`src/rtl/eight_row_packer.sv`:
```
// Serial-to-parallel front end for the eight-lane row accumulator: packs 32-bit
// elements into NI-lane chunks, zero-pads each row's tail chunk, hands off via valid/ready.
module eight_row_packer #(
    parameter int NI    = 8,
    parameter int LEN_W = 16
) (
    input  logic              clk,
    input  logic              start,
    input  logic [LEN_W-1:0]  row_length,
    input  logic [31:0]       in_data,
    input  logic              in_valid,
    output logic              in_ready,
    output logic [NI*32-1:0]  adder_row_input,
    output logic              out_valid,
    input  logic              out_ready,
    output logic              out_last,
    output logic              chunk_strobe,
    output logic [LEN_W-1:0]  chunk_index
);

    localparam int LW = $clog2(NI);

    typedef enum logic [1:0] {
        IDLE,
        FILL,
        STALL
    } state_t;

    state_t                  r_state;
    logic [NI-1:0][31:0]     r_pack;
    logic [LW-1:0]           r_lane_cnt;
    logic [LEN_W-1:0]        r_elem_cnt;
    logic [LEN_W-1:0]        r_len_q;
    logic                    r_pack_last;
    logic                    r_run;
    logic [NI*32-1:0]        r_out_data;
    logic                    r_out_valid;
    logic                    r_out_last;
    logic                    r_strobe;
    logic [LEN_W-1:0]        r_out_idx;
    logic [LEN_W-1:0]        r_next_idx;

    logic                    w_out_free;
    logic                    w_stalled;
    logic                    w_in_ready;
    logic                    w_accept;
    logic                    w_row_start;
    logic [LEN_W-1:0]        w_len;
    logic [LEN_W-1:0]        w_cnt_now;
    logic                    w_row_end;
    logic                    w_close;
    logic                    w_xfer_pack;
    logic                    w_xfer_new;
    logic                    w_load;
    logic                    w_load_last;
    logic [NI*32-1:0]        w_load_data;
    logic [NI-1:0][31:0]     w_filled;

    assign w_out_free  = !r_out_valid || out_ready;
    assign w_stalled   = (r_state == STALL);
    assign w_in_ready  = r_run && !(w_stalled && !w_out_free);
    assign w_accept    = in_valid && w_in_ready;
    // A row opens on the first accept when idle or when the stalled chunk ended a row.
    assign w_row_start = (r_state == IDLE) || (w_stalled && r_pack_last);
    assign w_len       = w_row_start ? ((row_length == '0) ? LEN_W'(1) : row_length) : r_len_q;
    assign w_cnt_now   = (w_row_start ? '0 : r_elem_cnt) + LEN_W'(1);
    assign w_row_end   = (w_cnt_now == w_len);
    assign w_close     = w_accept && (w_row_end || (r_lane_cnt == LW'(NI - 1)));

    assign w_xfer_pack = w_stalled && w_out_free;
    assign w_xfer_new  = w_close && !w_stalled && w_out_free;
    assign w_load      = w_xfer_pack || w_xfer_new;
    assign w_load_data = w_xfer_pack ? r_pack : w_filled;
    assign w_load_last = w_xfer_pack ? r_pack_last : w_row_end;

    // Starting a fresh chunk clears every lane, so padding falls out naturally at row end.
    always_comb begin
        w_filled = (r_lane_cnt == '0) ? '0 : r_pack;
        w_filled[r_lane_cnt] = in_data;
    end

    always_ff @(posedge clk) begin
        if (!start) begin
            r_state     <= IDLE;
            r_pack      <= '0;
            r_lane_cnt  <= '0;
            r_elem_cnt  <= '0;
            r_len_q     <= '0;
            r_pack_last <= 1'b0;
            r_run       <= 1'b0;
            r_out_data  <= '0;
            r_out_valid <= 1'b0;
            r_out_last  <= 1'b0;
            r_strobe    <= 1'b0;
            r_out_idx   <= '0;
            r_next_idx  <= '0;
        end else begin
            r_run    <= 1'b1;
            r_strobe <= r_out_valid && out_ready;

            if (w_accept) begin
                r_len_q    <= w_len;
                r_elem_cnt <= w_cnt_now;
                r_lane_cnt <= w_close ? '0 : r_lane_cnt + LW'(1);
            end

            if (w_load) begin
                r_out_data  <= w_load_data;
                r_out_valid <= 1'b1;
                r_out_last  <= w_load_last;
                r_out_idx   <= r_next_idx;
                r_next_idx  <= w_load_last ? '0 : r_next_idx + LEN_W'(1);
            end else if (r_out_valid && out_ready) begin
                r_out_valid <= 1'b0;
            end

            // In STALL a transfer refills the output register, so a same-cycle close must stall again.
            case (r_state)
                IDLE, FILL: begin
                    if (w_accept) begin
                        if (w_close && !w_out_free) begin
                            r_state     <= STALL;
                            r_pack      <= w_filled;
                            r_pack_last <= w_row_end;
                        end else if (w_close) begin
                            r_state <= w_row_end ? IDLE : FILL;
                        end else begin
                            r_state <= FILL;
                            r_pack  <= w_filled;
                        end
                    end
                end
                STALL: begin
                    if (w_out_free) begin
                        if (w_accept && w_close) begin
                            r_state     <= STALL;
                            r_pack      <= w_filled;
                            r_pack_last <= w_row_end;
                        end else if (w_accept) begin
                            r_state <= FILL;
                            r_pack  <= w_filled;
                        end else begin
                            r_state <= r_pack_last ? IDLE : FILL;
                        end
                    end
                end
                default: r_state <= IDLE;
            endcase
        end
    end

    assign in_ready        = w_in_ready;
    assign adder_row_input = r_out_data;
    assign out_valid       = r_out_valid;
    assign out_last        = r_out_last;
    assign chunk_strobe    = r_strobe;
    assign chunk_index     = r_out_idx;

endmodule

```
`config.mk`:
```
export PLATFORM = ihp-sg13g2
export DESIGN_NAME = eight_row_packer
export DESIGN_NICKNAME = d
export VERILOG_FILES = /design/src/rtl/eight_row_packer.sv
export SDC_FILE = /design/constraint.sdc
export NUM_CORES = 1
export LEC_CHECK = 0
export BUFFER_PORTS_ARGS = -buffer_cell sg13g2_buf_2
export CAP_MARGIN = 20
export CORE_MARGIN = 35
export CORE_UTILIZATION = 51
export DETAILED_ROUTE_END_ITERATION = 8
export GPL_TIMING_DRIVEN = 0
export HOLD_SLACK_MARGIN = 0.02
export PLACE_DENSITY = 0.71
export SYNTH_ARGS = -nofsm -noshare
export SYNTH_HDL_FRONTEND = slang
export SYNTH_SLANG_ARGS = --single-unit
```
`constraint.sdc`:
```
create_clock -name clk -period 2.4 [get_ports clk]
set_input_delay 0.48 -clock clk [delete_from_list [all_inputs] [get_ports clk]]
set_output_delay 0.48 -clock clk [all_outputs]
set_load 0.02 [all_outputs]
```
* Word level (Yosys, flattened, before mapping)
Index checks and enable logic that the tools add are counted. W data, S select, Z words.
Cells by class: $add $sub $neg 3, order comparisons 2, equality and inequality tests 10, muxes and demuxes 35, reductions and logical operators 29
Operators by type and width (number):
- $mux W256 | 8
- $pmux W256 S2 | 1
- $bwmux W256 | 1
- $demux W32 S3 | 1
- $mux W16 | 4
- $add A16 B1 Y16 const B | 2
- $mux W32 | 1
- $eq A16 B16 Y1 | 1
- $logic_not A16 Y1 | 1
- $logic_and A1 B1 Y1 | 12
- $mux W1 | 12
- $reduce_and A5 Y1 | 2
- $mux W2 | 4
- $ne A2 B2 Y1 const B | 3
- $logic_not A1 Y1 | 4
- $logic_or A1 B1 Y1 | 4
- $lt A3 B4 Y1 const B | 1
- $pmux W2 S2 | 1
- $reduce_bool A2 Y1 | 2
- $add A3 B1 Y3 const B | 1
- $eq A3 B3 Y1 const B | 1
- $ge A3 B1 Y1 const B | 1
- $logic_not A3 Y1 | 1
- $mux W3 | 1
- 9 further kinds | 9
Storage, ports and cells: register bits after elaboration 586, bits of input ports 52, output and inout bits 276, word-level logic and storage cells 99

* Logic depth before layout (Yosys ltp)
Gate-level depths: netlist (run 1).
depth after elaboration 12, gate-level depth with buffers 16

* Worst setup path after synthesis (run 1)
OpenSTA, ideal clock, no wires.
path kind input to register, start point input port out_ready, end point register r_pack[100] in the netlist's numbering, setup time 0.119 ns, arrival 1.869 ns, data required time 2.281 ns, path slack 0.412 ns, cell stages on the path 13, cell sequence nor2b_1 -> buf_1 -> a21oi_1 -> and2_1 -> buf_4 -> and2_1 -> buf_1 -> buf_8 -> buf_8 -> buf_2 -> buf_1 -> a221oi_1 -> a21o_1
On the way: word-level cells in the longest chain between the ends 11, elaborated cells between the ends (all ways) 19, those cells by class eq/ne: 4; mux: 5; reduce/logical: 10
Ends and longest elaborated chain:
- start, declared | RTL line 15 | input logic out_ready,
- $logic_or A1 B1 Y1 * | RTL line 59 | assign w_out_free = !r_out_valid || out_ready;
- $logic_not A1 Y1 * | RTL line 61 | assign w_in_ready = r_run && !(w_stalled && !w_out_free);
- $logic_and A1 B1 Y1 * | RTL line 61
- $logic_not A1 Y1 * | RTL line 61
- $logic_and A1 B1 Y1 * | RTL line 61
- named net in_ready | RTL line 12 | output logic in_ready,
- $logic_and A1 B1 Y1 * | RTL line 62 | assign w_accept = in_valid && w_in_ready;
- $logic_and A1 B1 Y1 | RTL line 68 | assign w_close = w_accept && (w_row_end || (r_lane_cnt == LW'(NI - 1)));
- $logic_and A1 B1 Y1 (on tied branches) | RTL line 135, 121
- $mux W256 (on tied branches) | RTL line 135, 121
- $mux W256 (on tied branches) | RTL line 134, 120
- $pmux W256 S2 | RTL line 118 | case (r_state)
- end signal, assigned | RTL line 123 | r_pack <= w_filled;
- end signal, assigned | RTL line 137 | r_pack <= w_filled;
- end signal, assigned | RTL line 141 | r_pack <= w_filled;
- end, declared | RTL line 30 | logic [NI-1:0][31:0] r_pack;
The timed path passes the listed nets; every way through them passes the cells marked *. The select of a mux whose other input is x is not followed. A chain may end at the register's enable or synchronous reset.

* Worst setup path after layout (run 1)
start point register r_elem_cnt[2], end point register r_out_data[32] (netlist: adder_row_input[32])
On the way: word-level cells in the longest chain between the ends 8
Ends and longest elaborated chain:
- start, declared | RTL line 32 | logic [LEN_W-1:0] r_elem_cnt;
- start signal, assigned | RTL line 103 | r_elem_cnt <= w_cnt_now;
- $mux W16 | RTL line 66 | assign w_cnt_now = (w_row_start ? '0 : r_elem_cnt) + LEN_W'(1);
- $add A16 B1 Y16 | RTL line 66
- $eq A16 B16 Y1 | RTL line 67 | assign w_row_end = (w_cnt_now == w_len);
- $logic_or A1 B1 Y1 | RTL line 68
- $logic_and A1 B1 Y1 | RTL line 68
- $logic_and A1 B1 Y1 (2 in series) | RTL line 71 | assign w_xfer_new = w_close && !w_stalled && w_out_free;
- $logic_or A1 B1 Y1 | RTL line 72 | assign w_load = w_xfer_pack || w_xfer_new;
- end signal, assigned | RTL line 108 | r_out_data <= w_load_data;
- end, declared | RTL line 36 | logic [NI*32-1:0] r_out_data;
No other way between the ends.

==> results of run 1 <==
==> cell usage after synthesis, types with 4 or more instances <==
| cell type | count | area share, % |
|---|---|---|
| a21o_1 | 205 | 4.4 |
| a21oi_1 | 313 | 4.8 |
| a221oi_1 | 170 | 4.2 |
| a22oi_1 | 141 | 2.6 |
| and2_1 | 92 | 1.4 |
| and3_1 | 105 | 2.3 |
| buf_1 | 349 | 4.3 |
| buf_16 | 9 | 0.69 |
| buf_2 | 80 | 1.2 |
| buf_4 | 63 | 1.5 |
| buf_8 | 27 | 1.1 |
| dfrbpq_1 | 586 | 48 |
| inv_1 | 38 | 0.35 |
| mux2_1 | 99 | 3.0 |
| nand2_1 | 228 | 2.8 |
| nand2b_1 | 4 | 0.061 |
| nand3_1 | 231 | 3.5 |
| nand3b_1 | 100 | 2.1 |
| nand4_1 | 12 | 0.22 |
| nor2_1 | 105 | 1.3 |
| nor2b_1 | 13 | 0.20 |
| nor3_1 | 278 | 4.3 |
| nor4_1 | 11 | 0.20 |
| o21ai_1 | 269 | 4.1 |
| xnor2_1 | 12 | 0.29 |
| xor2_1 | 7 | 0.17 |
==> cells in the final DEF, fill, tap and decap left out, types with 99 or more instances in the layout <==
| master | instances |
|---|---|
| buf_1 | 669 |
| tiehi | 586 |
| dfrbpq_1 | 583 |
| buf_2 | 385 |
| o21ai_1 | 269 |
| a21oi_1 | 253 |
| nor3_1 | 252 |
| nand3_1 | 231 |
| buf_16 | 230 |
| nand2_1 | 227 |
| a21o_1 | 204 |
| a221oi_1 | 170 |
| a22oi_1 | 141 |
| and3_1 | 104 |
| nor2_1 | 103 |
| nand3b_1 | 100 |
| mux2_1 | 99 |
==> cell families (layout without fill, tap and decap cells) <==
kind of cell,Yosys count,count (layout),synth area share [%]
and+or+nand+nor,1195,1195,18.8
AOI/OAI and AO/OA,1098,1098,20.1
DFF,586,586,48.5
buffers and inverters,567,1470,9.18
muxes,99,99,3.03
xor gates and xnor gates,19,19,0.466
other,1,586,0.0123
==> timing repair <==
item / 4_1_cts / 5_1_grt
gates resized for setup: 357 / 362
setup buffers: 47 / 63
gates cloned: 0 / 0
setup endpoints to repair: 551 / 542
pin swaps: 188 / 219
==> worst max-delay path by stage <==
stage | to | slack [ns] | depth (start not counted)
CTS | r_pack[189]$_SDFFE_PN0P_ | -0.13 | 20
finish | adder_row_input[32]$_SDFFE_PN0P_ | -0.23 | 16
global placement | adder_row_input[32]$_SDFFE_PN0P_ | -0.17 | 15
floorplan | r_pack[100]$_SDFFE_PN0P_ | 0.41 | 13
global route | r_pack[119]$_SDFFE_PN0P_ | -0.21 | 18
detailed placement | r_pack[165]$_SDFFE_PN0P_ | -1.12 | 21
==> metrics by stage <==
| step | area, um^2 | total power, mW | TNS (ns) | hold WS [ns] |
|---|---|---|---|---|
| floorplan | 63500 | 14.3 | 0 | 0.274 |
| global placement | 66100 | 14.7 | -10.01 | 0.287 |
| detailed placement | 69100 | 14.9 | -400.65 | 0.290 |
| CTS | 76600 | 23.9 | -18.58 | 0.210 |
| global route | 80500 | 24.5 | -35.54 | 0.243 |
| finish | 80500 | 24.0 | -23.60 | 0.269 |
==> power by group <==
part / total [mW] / internal [mW] / switching [mW]
combinational: 1.61 / 0.502 / 1.11
clock: 9.06 / 5.93 / 3.13
sequential: 13.4 / 13.3 / 0.0324
total: 24.0 / 19.8 / 4.27
==> final cells by class <==
type	instances	area, um^2
fill	5211	34000
sequential	586	28700
multi-input combinational	2411	25600
timing repair buffer	818	10800
buffer	515	6490
clock buffer	98	4450
tie	586	4250
inverter	39	214
==> sequential cells by signal, summed over array words and instances, names as in the netlist <==
name and count:
r_pack 256, r_lane_cnt 3, chunk_index 16, r_run 1, out_valid 1, r_pack_last 1
r_len_q 16, r_next_idx 16, chunk_strobe 1, r_state 2, out_last 1, r_elem_cnt 16
adder_row_input 256
==> per-layer routing <==
metal / GRT usage [%] / wire, um
Metal5: 0.151 / 1060
Metal4: 1.72 / 18400
Metal3: 23.6 / 89200
Metal2: 31.5 / 85500
==> flow_metrics.tcl, run 1 <==
set metrics [dict create \
    dr_total_vias 33600 \
    yosysWarnings 1 \
    dp.cells 4860 \
    fin_cells 5053 \
    pre_cts_ws_ns -1.12 \
    dp_hpwl_um 150000 \
    seq_area_frac_synth_pct 48.5 \
    core_um2 114000 \
    worstReg2RegStart "r_elem_cnt[2]$_SDFFE_PN0P_" \
    h-tree-depth 4 \
    status "complete, but fails checks" \
    setup_viol 419 \
    arrival_ns 2.86 \
    crit_chain "nand4_1 -> buf_4 -> buf_2 -> nor3_2 -> buf_1 -> a221oi_1 -> a221oi_1 -> buf_2 -> nand4_1 -> buf_4 -> buf_16 -> buf_16 -> buf_16 -> buf_16 -> a221oi_1 -> nor3_1" \
    row_count 89 \
    finalNetCount 5100 \
    reg2reg_depth 16 \
    cts.sinks 586 \
    first_global_vias 32000 \
    ios 328 \
    grt_pass1_wl_um 267000 \
    fmax_mhz 381 \
    slowest_delay_ns 0.35 \
    violations "fanout limit, setup timing" \
    numCtsBuffers 91 \
    insertion_delay_ns 0.36 \
    io_buffers 295 \
    die_w_um 411 \
    crit_buf_inv 9 \
    r2r_end "adder_row_input[32]$_SDFFE_PN0P_" \
    worst_pin_slew_ns 0.656 \
    routed_wl_um 194000 \
    cts_hold_buf 0 \
    path_common_cell "buf_16" \
    end_kind "flip-flop" \
    ant_nets 0 \
    hold_viol_final 0 \
    avgSynthCellArea_um2 16.6 \
    startpoint "r_elem_cnt[2]$_SDFFE_PN0P_" \
    drc_errors 0 \
    synth-main-ff-cell "dfrbpq_1" \
    area_growth_pct 36.0 \
    place.gp.congestion 0.546 \
    clkTransAtPathRegs_ns 0.03 \
    rsz0062_at_grt "yes" \
    ys_types 37 \
    drtIter0Drc 3025 \
    skew_ns 0.0326 \
    clockBufferDepth 3 \
    die_area_um2 169000 \
    cp.required_ns 2.63 \
    syn_inst 3565 \
    critPathTopFamily "buffers and inverters" \
    power_density_nw_per_um2 299 \
    crit_fanout 7 \
    synth-seq-cells 586 \
    dr.pass1.iters 7 \
    hp-class "primary input to flip-flop" \
    drv_fanout 1 \
    hp-start "start" \
    antenna_found_initial 2 \
    drive_gt1_share_pct 17.2 \
    dieHeight_um 411 \
    min_to "r_run$_DFF_P_" \
    hold_depth 1 \
    path_class "flip-flop to flip-flop" \
    clock-root-buffer "buf_16" \
    fin_crit_sh_pct 109 \
    grt_max_degree 17 \
    tritoncts "built" \
    final_max_slew_viol_count 0 \
    startpoint_type "flip-flop" \
    relSlewSlack_pct 73.9 \
    initial_core_util_pct 51.7 \
    diodes 0 \
    r2r_slack_ns -0.23 \
    power.leakage_nw 2760 \
    peakVddDrop_v 0.00870 \
    fin_util_pct 70.3 \
    synth_area_um2 59200 \
    grt_remaining_overflow 0 \
    grt_util_all_layers_pct 14.1 \
    cp_slowest_cell "a221oi_1" \
    viasPerCell 6.66 \
    maxCapViolCount 0 \
    wl_per_cell_um 38.4 \
    setup_slack_ns -0.227 \
    taps 0 \
    period_needed_ns 2.63 \
]
No activity file was read; power rests on OpenSTA's default activity.
==> run 2, diff against run 1 <==
--- a/config.mk
+++ b/config.mk
@@ -8,11 +8,11 @@
 export BUFFER_PORTS_ARGS = -buffer_cell sg13g2_buf_2
 export CAP_MARGIN = 20
 export CORE_MARGIN = 35
-export CORE_UTILIZATION = 51
+export CORE_UTILIZATION = 55
 export DETAILED_ROUTE_END_ITERATION = 8
 export GPL_TIMING_DRIVEN = 0
 export HOLD_SLACK_MARGIN = 0.02
-export PLACE_DENSITY = 0.71
+export PLACE_DENSITY = 0.76
 export SYNTH_ARGS = -nofsm -noshare
 export SYNTH_HDL_FRONTEND = slang
 export SYNTH_SLANG_ARGS = --single-unit
==> run 2 against run 1 <==
Effect of this change:
- the flow still finishes with violations (fanout limit, setup timing)
- largest cell class unchanged
- highest routed layer unchanged
- non-clock buffer count increased by 51
- critical endpoint unchanged
- clock skew fell by 0.015 ns
- cell count rose by 1.0%
- design area is 0.68% higher
- core utilization increased by 5.7 points
==> flow_metrics.tcl, run 2 (synthesis gave the netlist of run 1 again) <==
set metrics [dict create \
    status "complete, but fails checks" \
    violations "fanout limit, setup timing" \
    drv_fanout 1 \
    arrival_ns 2.80 \
    r2r_end "adder_row_input[32]$_SDFFE_PN0P_" \
    grt_max_degree 17 \
    use_metal3_pct 24.6 \
    critPathTopFamily "buffers and inverters" \
    clock-root-buffer "buf_16" \
    die_area_um2 158000 \
    die_w_um 398 \
    seqCellArea_um2 28700 \
    grtUsagemetal4_pct 2.67 \
    combPwrFrac_pct 7.4 \
    grt_remaining_overflow 0 \
    setup_slack_ns -0.189 \
    power_density_nw_per_um2 299 \
    routed_wl_um 199000 \
    worst_pin_slew_ns 0.634 \
    end_kind "flip-flop" \
    dr.pass1.iters 5 \
    h-tree-depth 4 \
    insertion_delay_ns 0.35 \
    seqPwrFrac_pct 55.2 \
    crit_chain "buf_4 -> buf_8 -> nor2b_2 -> nor2_1 -> buf_4 -> buf_4 -> buf_4 -> a221oi_1 -> a221oi_1 -> buf_2 -> nand4_1 -> buf_4 -> buf_16 -> buf_16 -> buf_8 -> buf_16 -> a221oi_1 -> nor3_1" \
    grt_busiest_layer "Metal2" \
    cts.sinks 586 \
    crit_fanout 8 \
    dieHeight_um 398 \
    relSlewSlack_pct 74.7 \
    core_um2 107000 \
    path_class "flip-flop to flip-flop" \
    cp.required_ns 2.61 \
    final_cell_mix "719 x buf_1, 586 x dfrbpq_1, 586 x tiehi" \
    area_growth_pct 36.9 \
    peakVddDrop_v 0.0131 \
    drc_errors 0 \
    drtIter0Drc 3486 \
    numCtsBuffers 91 \
    ios 328 \
    internal-power_mw 19.9 \
    antenna_found_initial 4 \
    wl_per_cell_um 38.9 \
    rsz0062_at_grt "yes" \
    cp_slowest_cell "a221oi_1" \
    hp-class "primary input to flip-flop" \
    slowest_delay_ns 0.32 \
    place.gp.congestion 0.545 \
    taps 0 \
    first_global_vias 32000 \
    maxCapViolCount 0 \
    startpoint_type "flip-flop" \
    tritoncts "built" \
    worstReg2RegStart "r_state[1]$_SDFFE_PN0P_" \
    swShare_pct 17.8 \
    row_count 86 \
    hold_depth 1 \
    final_max_slew_viol_count 0 \
    p_switching_mw 4.32 \
    multi_input_area_um2 25700 \
    clockBufferDepth 3 \
    grt_util_all_layers_pct 15.0 \
    dr_total_vias 34800 \
    layout_commonest_cell "buf_1" \
    fmax_mhz 386 \
    power.leakage_nw 2320 \
    viasPerCell 6.83 \
    crit_buf_inv 11 \
    cts_hold_buf 0 \
    grtUsagemetal2_pct 33.8 \
    clockPowerShare_pct 37.4 \
    ant_nets 0 \
    skew_ns 0.0174 \
    min_to "r_run$_DFF_P_" \
    fillerInstances 4225 \
    drive_gt1_share_pct 17.4 \
    period_needed_ns 2.59 \
    hp-start "start" \
    finalNetCount 5151 \
    initial_core_util_pct 55.6 \
    clkTransAtPathRegs_ns 0.03 \
    io_buffers 295 \
    fin_crit_sh_pct 108 \
    fin_setup_tns_ns -33.62 \
    path_common_cell "buf_4" \
    setup_viol 486 \
    dp_hpwl_um 148000 \
    hold_viol_final 0 \
    r2r_slack_ns -0.19 \
    fin_util_pct 76.1 \
    grt_pass1_wl_um 268000 \
    diodes 0 \
    reg2reg_depth 18 \
]
[run 2: final cells by class]
| cell class | count | area share (%) |
|---|---|---|
| Tie cell | 586 | 5.25 |
| Timing Repair Buffer | 869 | 13.8 |
| Clock buffer | 98 | 5.48 |
| Sequential cell | 586 | 35.4 |
| Buffer | 515 | 8.09 |
| Multi-Input combinational cell | 2411 | 31.8 |
| Inverter | 39 | 0.264 |
[run 2: worst max-delay path by stage]
stage	depth (start not counted)	endpoint	startpoint
floorplan	13	r_pack[100]$_SDFFE_PN0P_	out_ready
global placement	15	adder_row_input[32]$_SDFFE_PN0P_	r_elem_cnt[2]$_SDFFE_PN0P_
detailed placement	21	r_pack[117]$_SDFFE_PN0P_	r_elem_cnt[3]$_SDFFE_PN0P_
CTS	18	adder_row_input[63]$_SDFFE_PN0P_	r_elem_cnt[2]$_SDFFE_PN0P_
global route	22	adder_row_input[32]$_SDFFE_PN0P_	r_elem_cnt[3]$_SDFFE_PN0P_
finish	18	adder_row_input[32]$_SDFFE_PN0P_	r_state[1]$_SDFFE_PN0P_
[run 2: power by group through the flow]
| stage | logic, mW | registers [mW] | clock network, mW |
|---|---|---|---|
| 2_1_floorplan | 0.832 | 13.5 | 0 |
| 3_3_place_gp | 1.22 | 13.5 | 0 |
| 3_5_place_dp | 1.40 | 13.5 | 0 |
| 4_1_cts | 1.50 | 13.4 | 8.99 |
| 5_1_grt | 1.87 | 13.4 | 9.37 |
| 6_report | 1.79 | 13.4 | 9.06 |
[run 2: through the flow]
stage / total power, mW / std cells / area, um^2 / hold slack [ns] / worst slack [ns]
after floorplan: 14.3 / 4150 / 63500 / 0.274 / 0.412
after global placement: 14.7 / 4445 / 66100 / 0.287 / -0.131
after detailed placement: 14.9 / 4860 / 69100 / 0.288 / -1.16
after CTS: 23.9 / 5024 / 77600 / 0.208 / -0.172
after global routing: 24.6 / 5104 / 81100 / 0.213 / -0.318
final: 24.2 / 5104 / 81100 / 0.271 / -0.189
[run 2: routing by layer]
metal   vias to the layer above  routed length (um)
Metal5                        -                1470
Metal4                      121               24900
Metal3                     2519               87500
Metal2                    16300               84600
Metal1                    15900                   -
[run 2: repair_timing]
item                                    CTS  global route
hold endpoints to repair                  0             0
pin swaps                               242           238
resized for setup                       451           297
setup buffers                            71            95
endpoints found under the setup margin  552           540
==> run 3, diff against run 2 <==
--- a/config.mk
+++ b/config.mk
@@ -7,6 +7,7 @@
 export LEC_CHECK = 0
 export BUFFER_PORTS_ARGS = -buffer_cell sg13g2_buf_2
 export CAP_MARGIN = 20
+export CORE_ASPECT_RATIO = 0.9
 export CORE_MARGIN = 35
 export CORE_UTILIZATION = 55
 export DETAILED_ROUTE_END_ITERATION = 8
==> run 3 against run 2 <==
Effect of this change:
- the flow still finishes with violations (fanout limit, setup timing)
- power down 0.91%
- sequential power about the same
- combinational power down 12%
- design area down 3.3%
- setup slack better by 0.058 ns
- first-iteration DRC count down 4.8%
- hold slack worse by 0.00062 ns
- clock power about the same
==> flow_metrics.tcl, run 3 (synthesis gave the netlist of run 1 again) <==
set metrics [dict create \
    status "complete, but fails checks" \
    violations "fanout limit, setup timing" \
    drc_errors 0 \
    arrival_ns 2.76 \
    crit_buf_inv 13 \
    finalNetCount 5081 \
    setup_slack_ns -0.131 \
    grt_remaining_overflow 0 \
    clock-root-buffer "buf_16" \
    die_w_um 416 \
    fin_setup_tns_ns -5.27 \
    h-tree-depth 4 \
    dr_total_vias 33500 \
    clockBufferDepth 3 \
    dieHeight_um 381 \
    taps 0 \
    cts.sinks 586 \
    cp_slowest_cell "a221oi_1" \
    path_common_cell "buf_16" \
    grt_max_degree 17 \
    p_total_mw 24.0 \
    multi_input_area_um2 25400 \
    io_buffers 295 \
    final_max_slew_viol_count 0 \
    core_um2 106000 \
    peakVddDrop_v 0.00950 \
    grt_pass1_wl_um 266000 \
    postLayoutCellArea_um2 78400 \
    drtIter0Drc 3317 \
    drv_fanout 1 \
    crit_chain "buf_4 -> buf_8 -> nor2b_2 -> nor2_1 -> buf_4 -> buf_4 -> buf_8 -> a221oi_1 -> or3_1 -> nor4_2 -> buf_2 -> buf_1 -> nand4_1 -> buf_4 -> buf_16 -> buf_16 -> buf_16 -> buf_16 -> buf_16 -> a221oi_1 -> nor3_1" \
    drive_gt1_share_pct 16.2 \
    skew_ns 0.0283 \
    fillerInstances 4502 \
    wl_per_cell_um 38.1 \
    diodes 0 \
    row_count 81 \
    slowest_delay_ns 0.26 \
    grt_util_all_layers_pct 15.0 \
    whs_ns 0.270 \
    antenna_found_initial 3 \
    relSlewSlack_pct 76.6 \
    crit_fanout 8 \
    clkTransAtPathRegs_ns 0.03 \
    tritoncts "built" \
    critPathTopFamily "buffers and inverters" \
    maxCapViolCount 0 \
    period_needed_ns 2.53 \
    hold_viol_final 0 \
    area_growth_pct 32.4 \
    numCtsBuffers 91 \
    startpoint_type "flip-flop" \
    fmax_mhz 395 \
    hp-class "primary input to flip-flop" \
    dr.pass1.iters 5 \
    insertion_delay_ns 0.36 \
    die_area_um2 159000 \
    worst_pin_slew_ns 0.586 \
    cp.required_ns 2.63 \
    place_area_um2 69200 \
    rsz0062_at_grt "yes" \
    layout_commonest_cell "buf_1" \
    power.leakage_nw 2330 \
    seqCellArea_um2 28700 \
    place.gp.congestion 0.541 \
    end_kind "flip-flop" \
    ant_nets 0 \
    dp_hpwl_um 148000 \
    ios 328 \
    power_density_nw_per_um2 306 \
    final_cell_mix "674 x buf_1, 586 x tiehi, 582 x dfrbpq_1" \
    setup_viol 132 \
    fin_crit_sh_pct 105 \
    routed_wl_um 192000 \
    viasPerCell 6.65 \
    initial_core_util_pct 56.0 \
    first_global_vias 32300 \
    path_class "flip-flop to flip-flop" \
]
==> run 3: path summary, 6_finish.rpt <==
check,from,endpoint,slack (ns),cells past startpoint
setup reg to reg,r_state[1]$_SDFFE_PN0P_,adder_row_input[32]$_SDFFE_PN0P_,-0.13,21
hold / removal,start,r_run$_DFF_P_,0.27,1
hold reg to reg,adder_row_input[147]$_SDFFE_PN0P_,adder_row_input[147]$_SDFFE_PN0P_,0.30,2
setup / recovery,r_state[1]$_SDFFE_PN0P_,adder_row_input[32]$_SDFFE_PN0P_,-0.13,21
==> run 3: cell type report <==
type	count	area share [%]
plain buffers	514	7.48
tie cells	586	5.42
clock buffers	98	5.67
repair buffers	800	12.1
flip-flops and latches	586	36.6
multi-input cells	2411	32.4
inverters	39	0.273
==> run 3: repair_timing <==
item | CTS | global route
pin swaps | 208 | 92
setup endpoints to repair | 552 | 527
gates resized for setup | 391 | 153
setup buffers | 56 | 32
hold buffers | 0 | 0
==> run 3: per-layer routing <==
metal | routed length [um] | global-route usage (%) | vias up
Metal1 | - | - | 15700
Metal5 | 876 | 0.0128 | -
Metal3 | 90600 | 25.9 | 2060
Metal4 | 18500 | 2.32 | 99
Metal2 | 81700 | 32.7 | 15600
==> run 3: per-stage QoR <==
| stage | util, % | cells | worst slack (ns) |
|---|---|---|---|
| floorplan | - | 4150 | 0.412 |
| global placement | 62.5 | 4445 | -0.181 |
| detailed placement | 65.4 | 4864 | -1.12 |
| CTS | 72.8 | 5015 | -0.139 |
| global route | 74.1 | 5034 | -0.118 |
| finish | 74.1 | 5034 | -0.131 |
==> run 3: power by group <==
part / switching (mW) / internal [mW]
logic: 1.10 / 0.468
registers: 0.0348 / 13.3
clock network: 3.13 / 5.93
total: 4.26 / 19.7
==> run 3: worst reg2reg max path: stages, from the launching register on <==
cell and delay, ns:
dfrbpq_1 0.17, buf_4 0.08, buf_8 0.08, nor2b_2 0.09, nor2_1 0.06, buf_4 0.12, buf_4 0.11, buf_8 0.09
a221oi_1 0.04, or3_1 0.16, nor4_2 0.14, buf_2 0.14, buf_1 0.09, nand4_1 0.16, buf_4 0.15, buf_16 0.09
buf_16 0.09, buf_16 0.08, buf_16 0.07, buf_16 0.07, a221oi_1 0.26, nor3_1 0.07
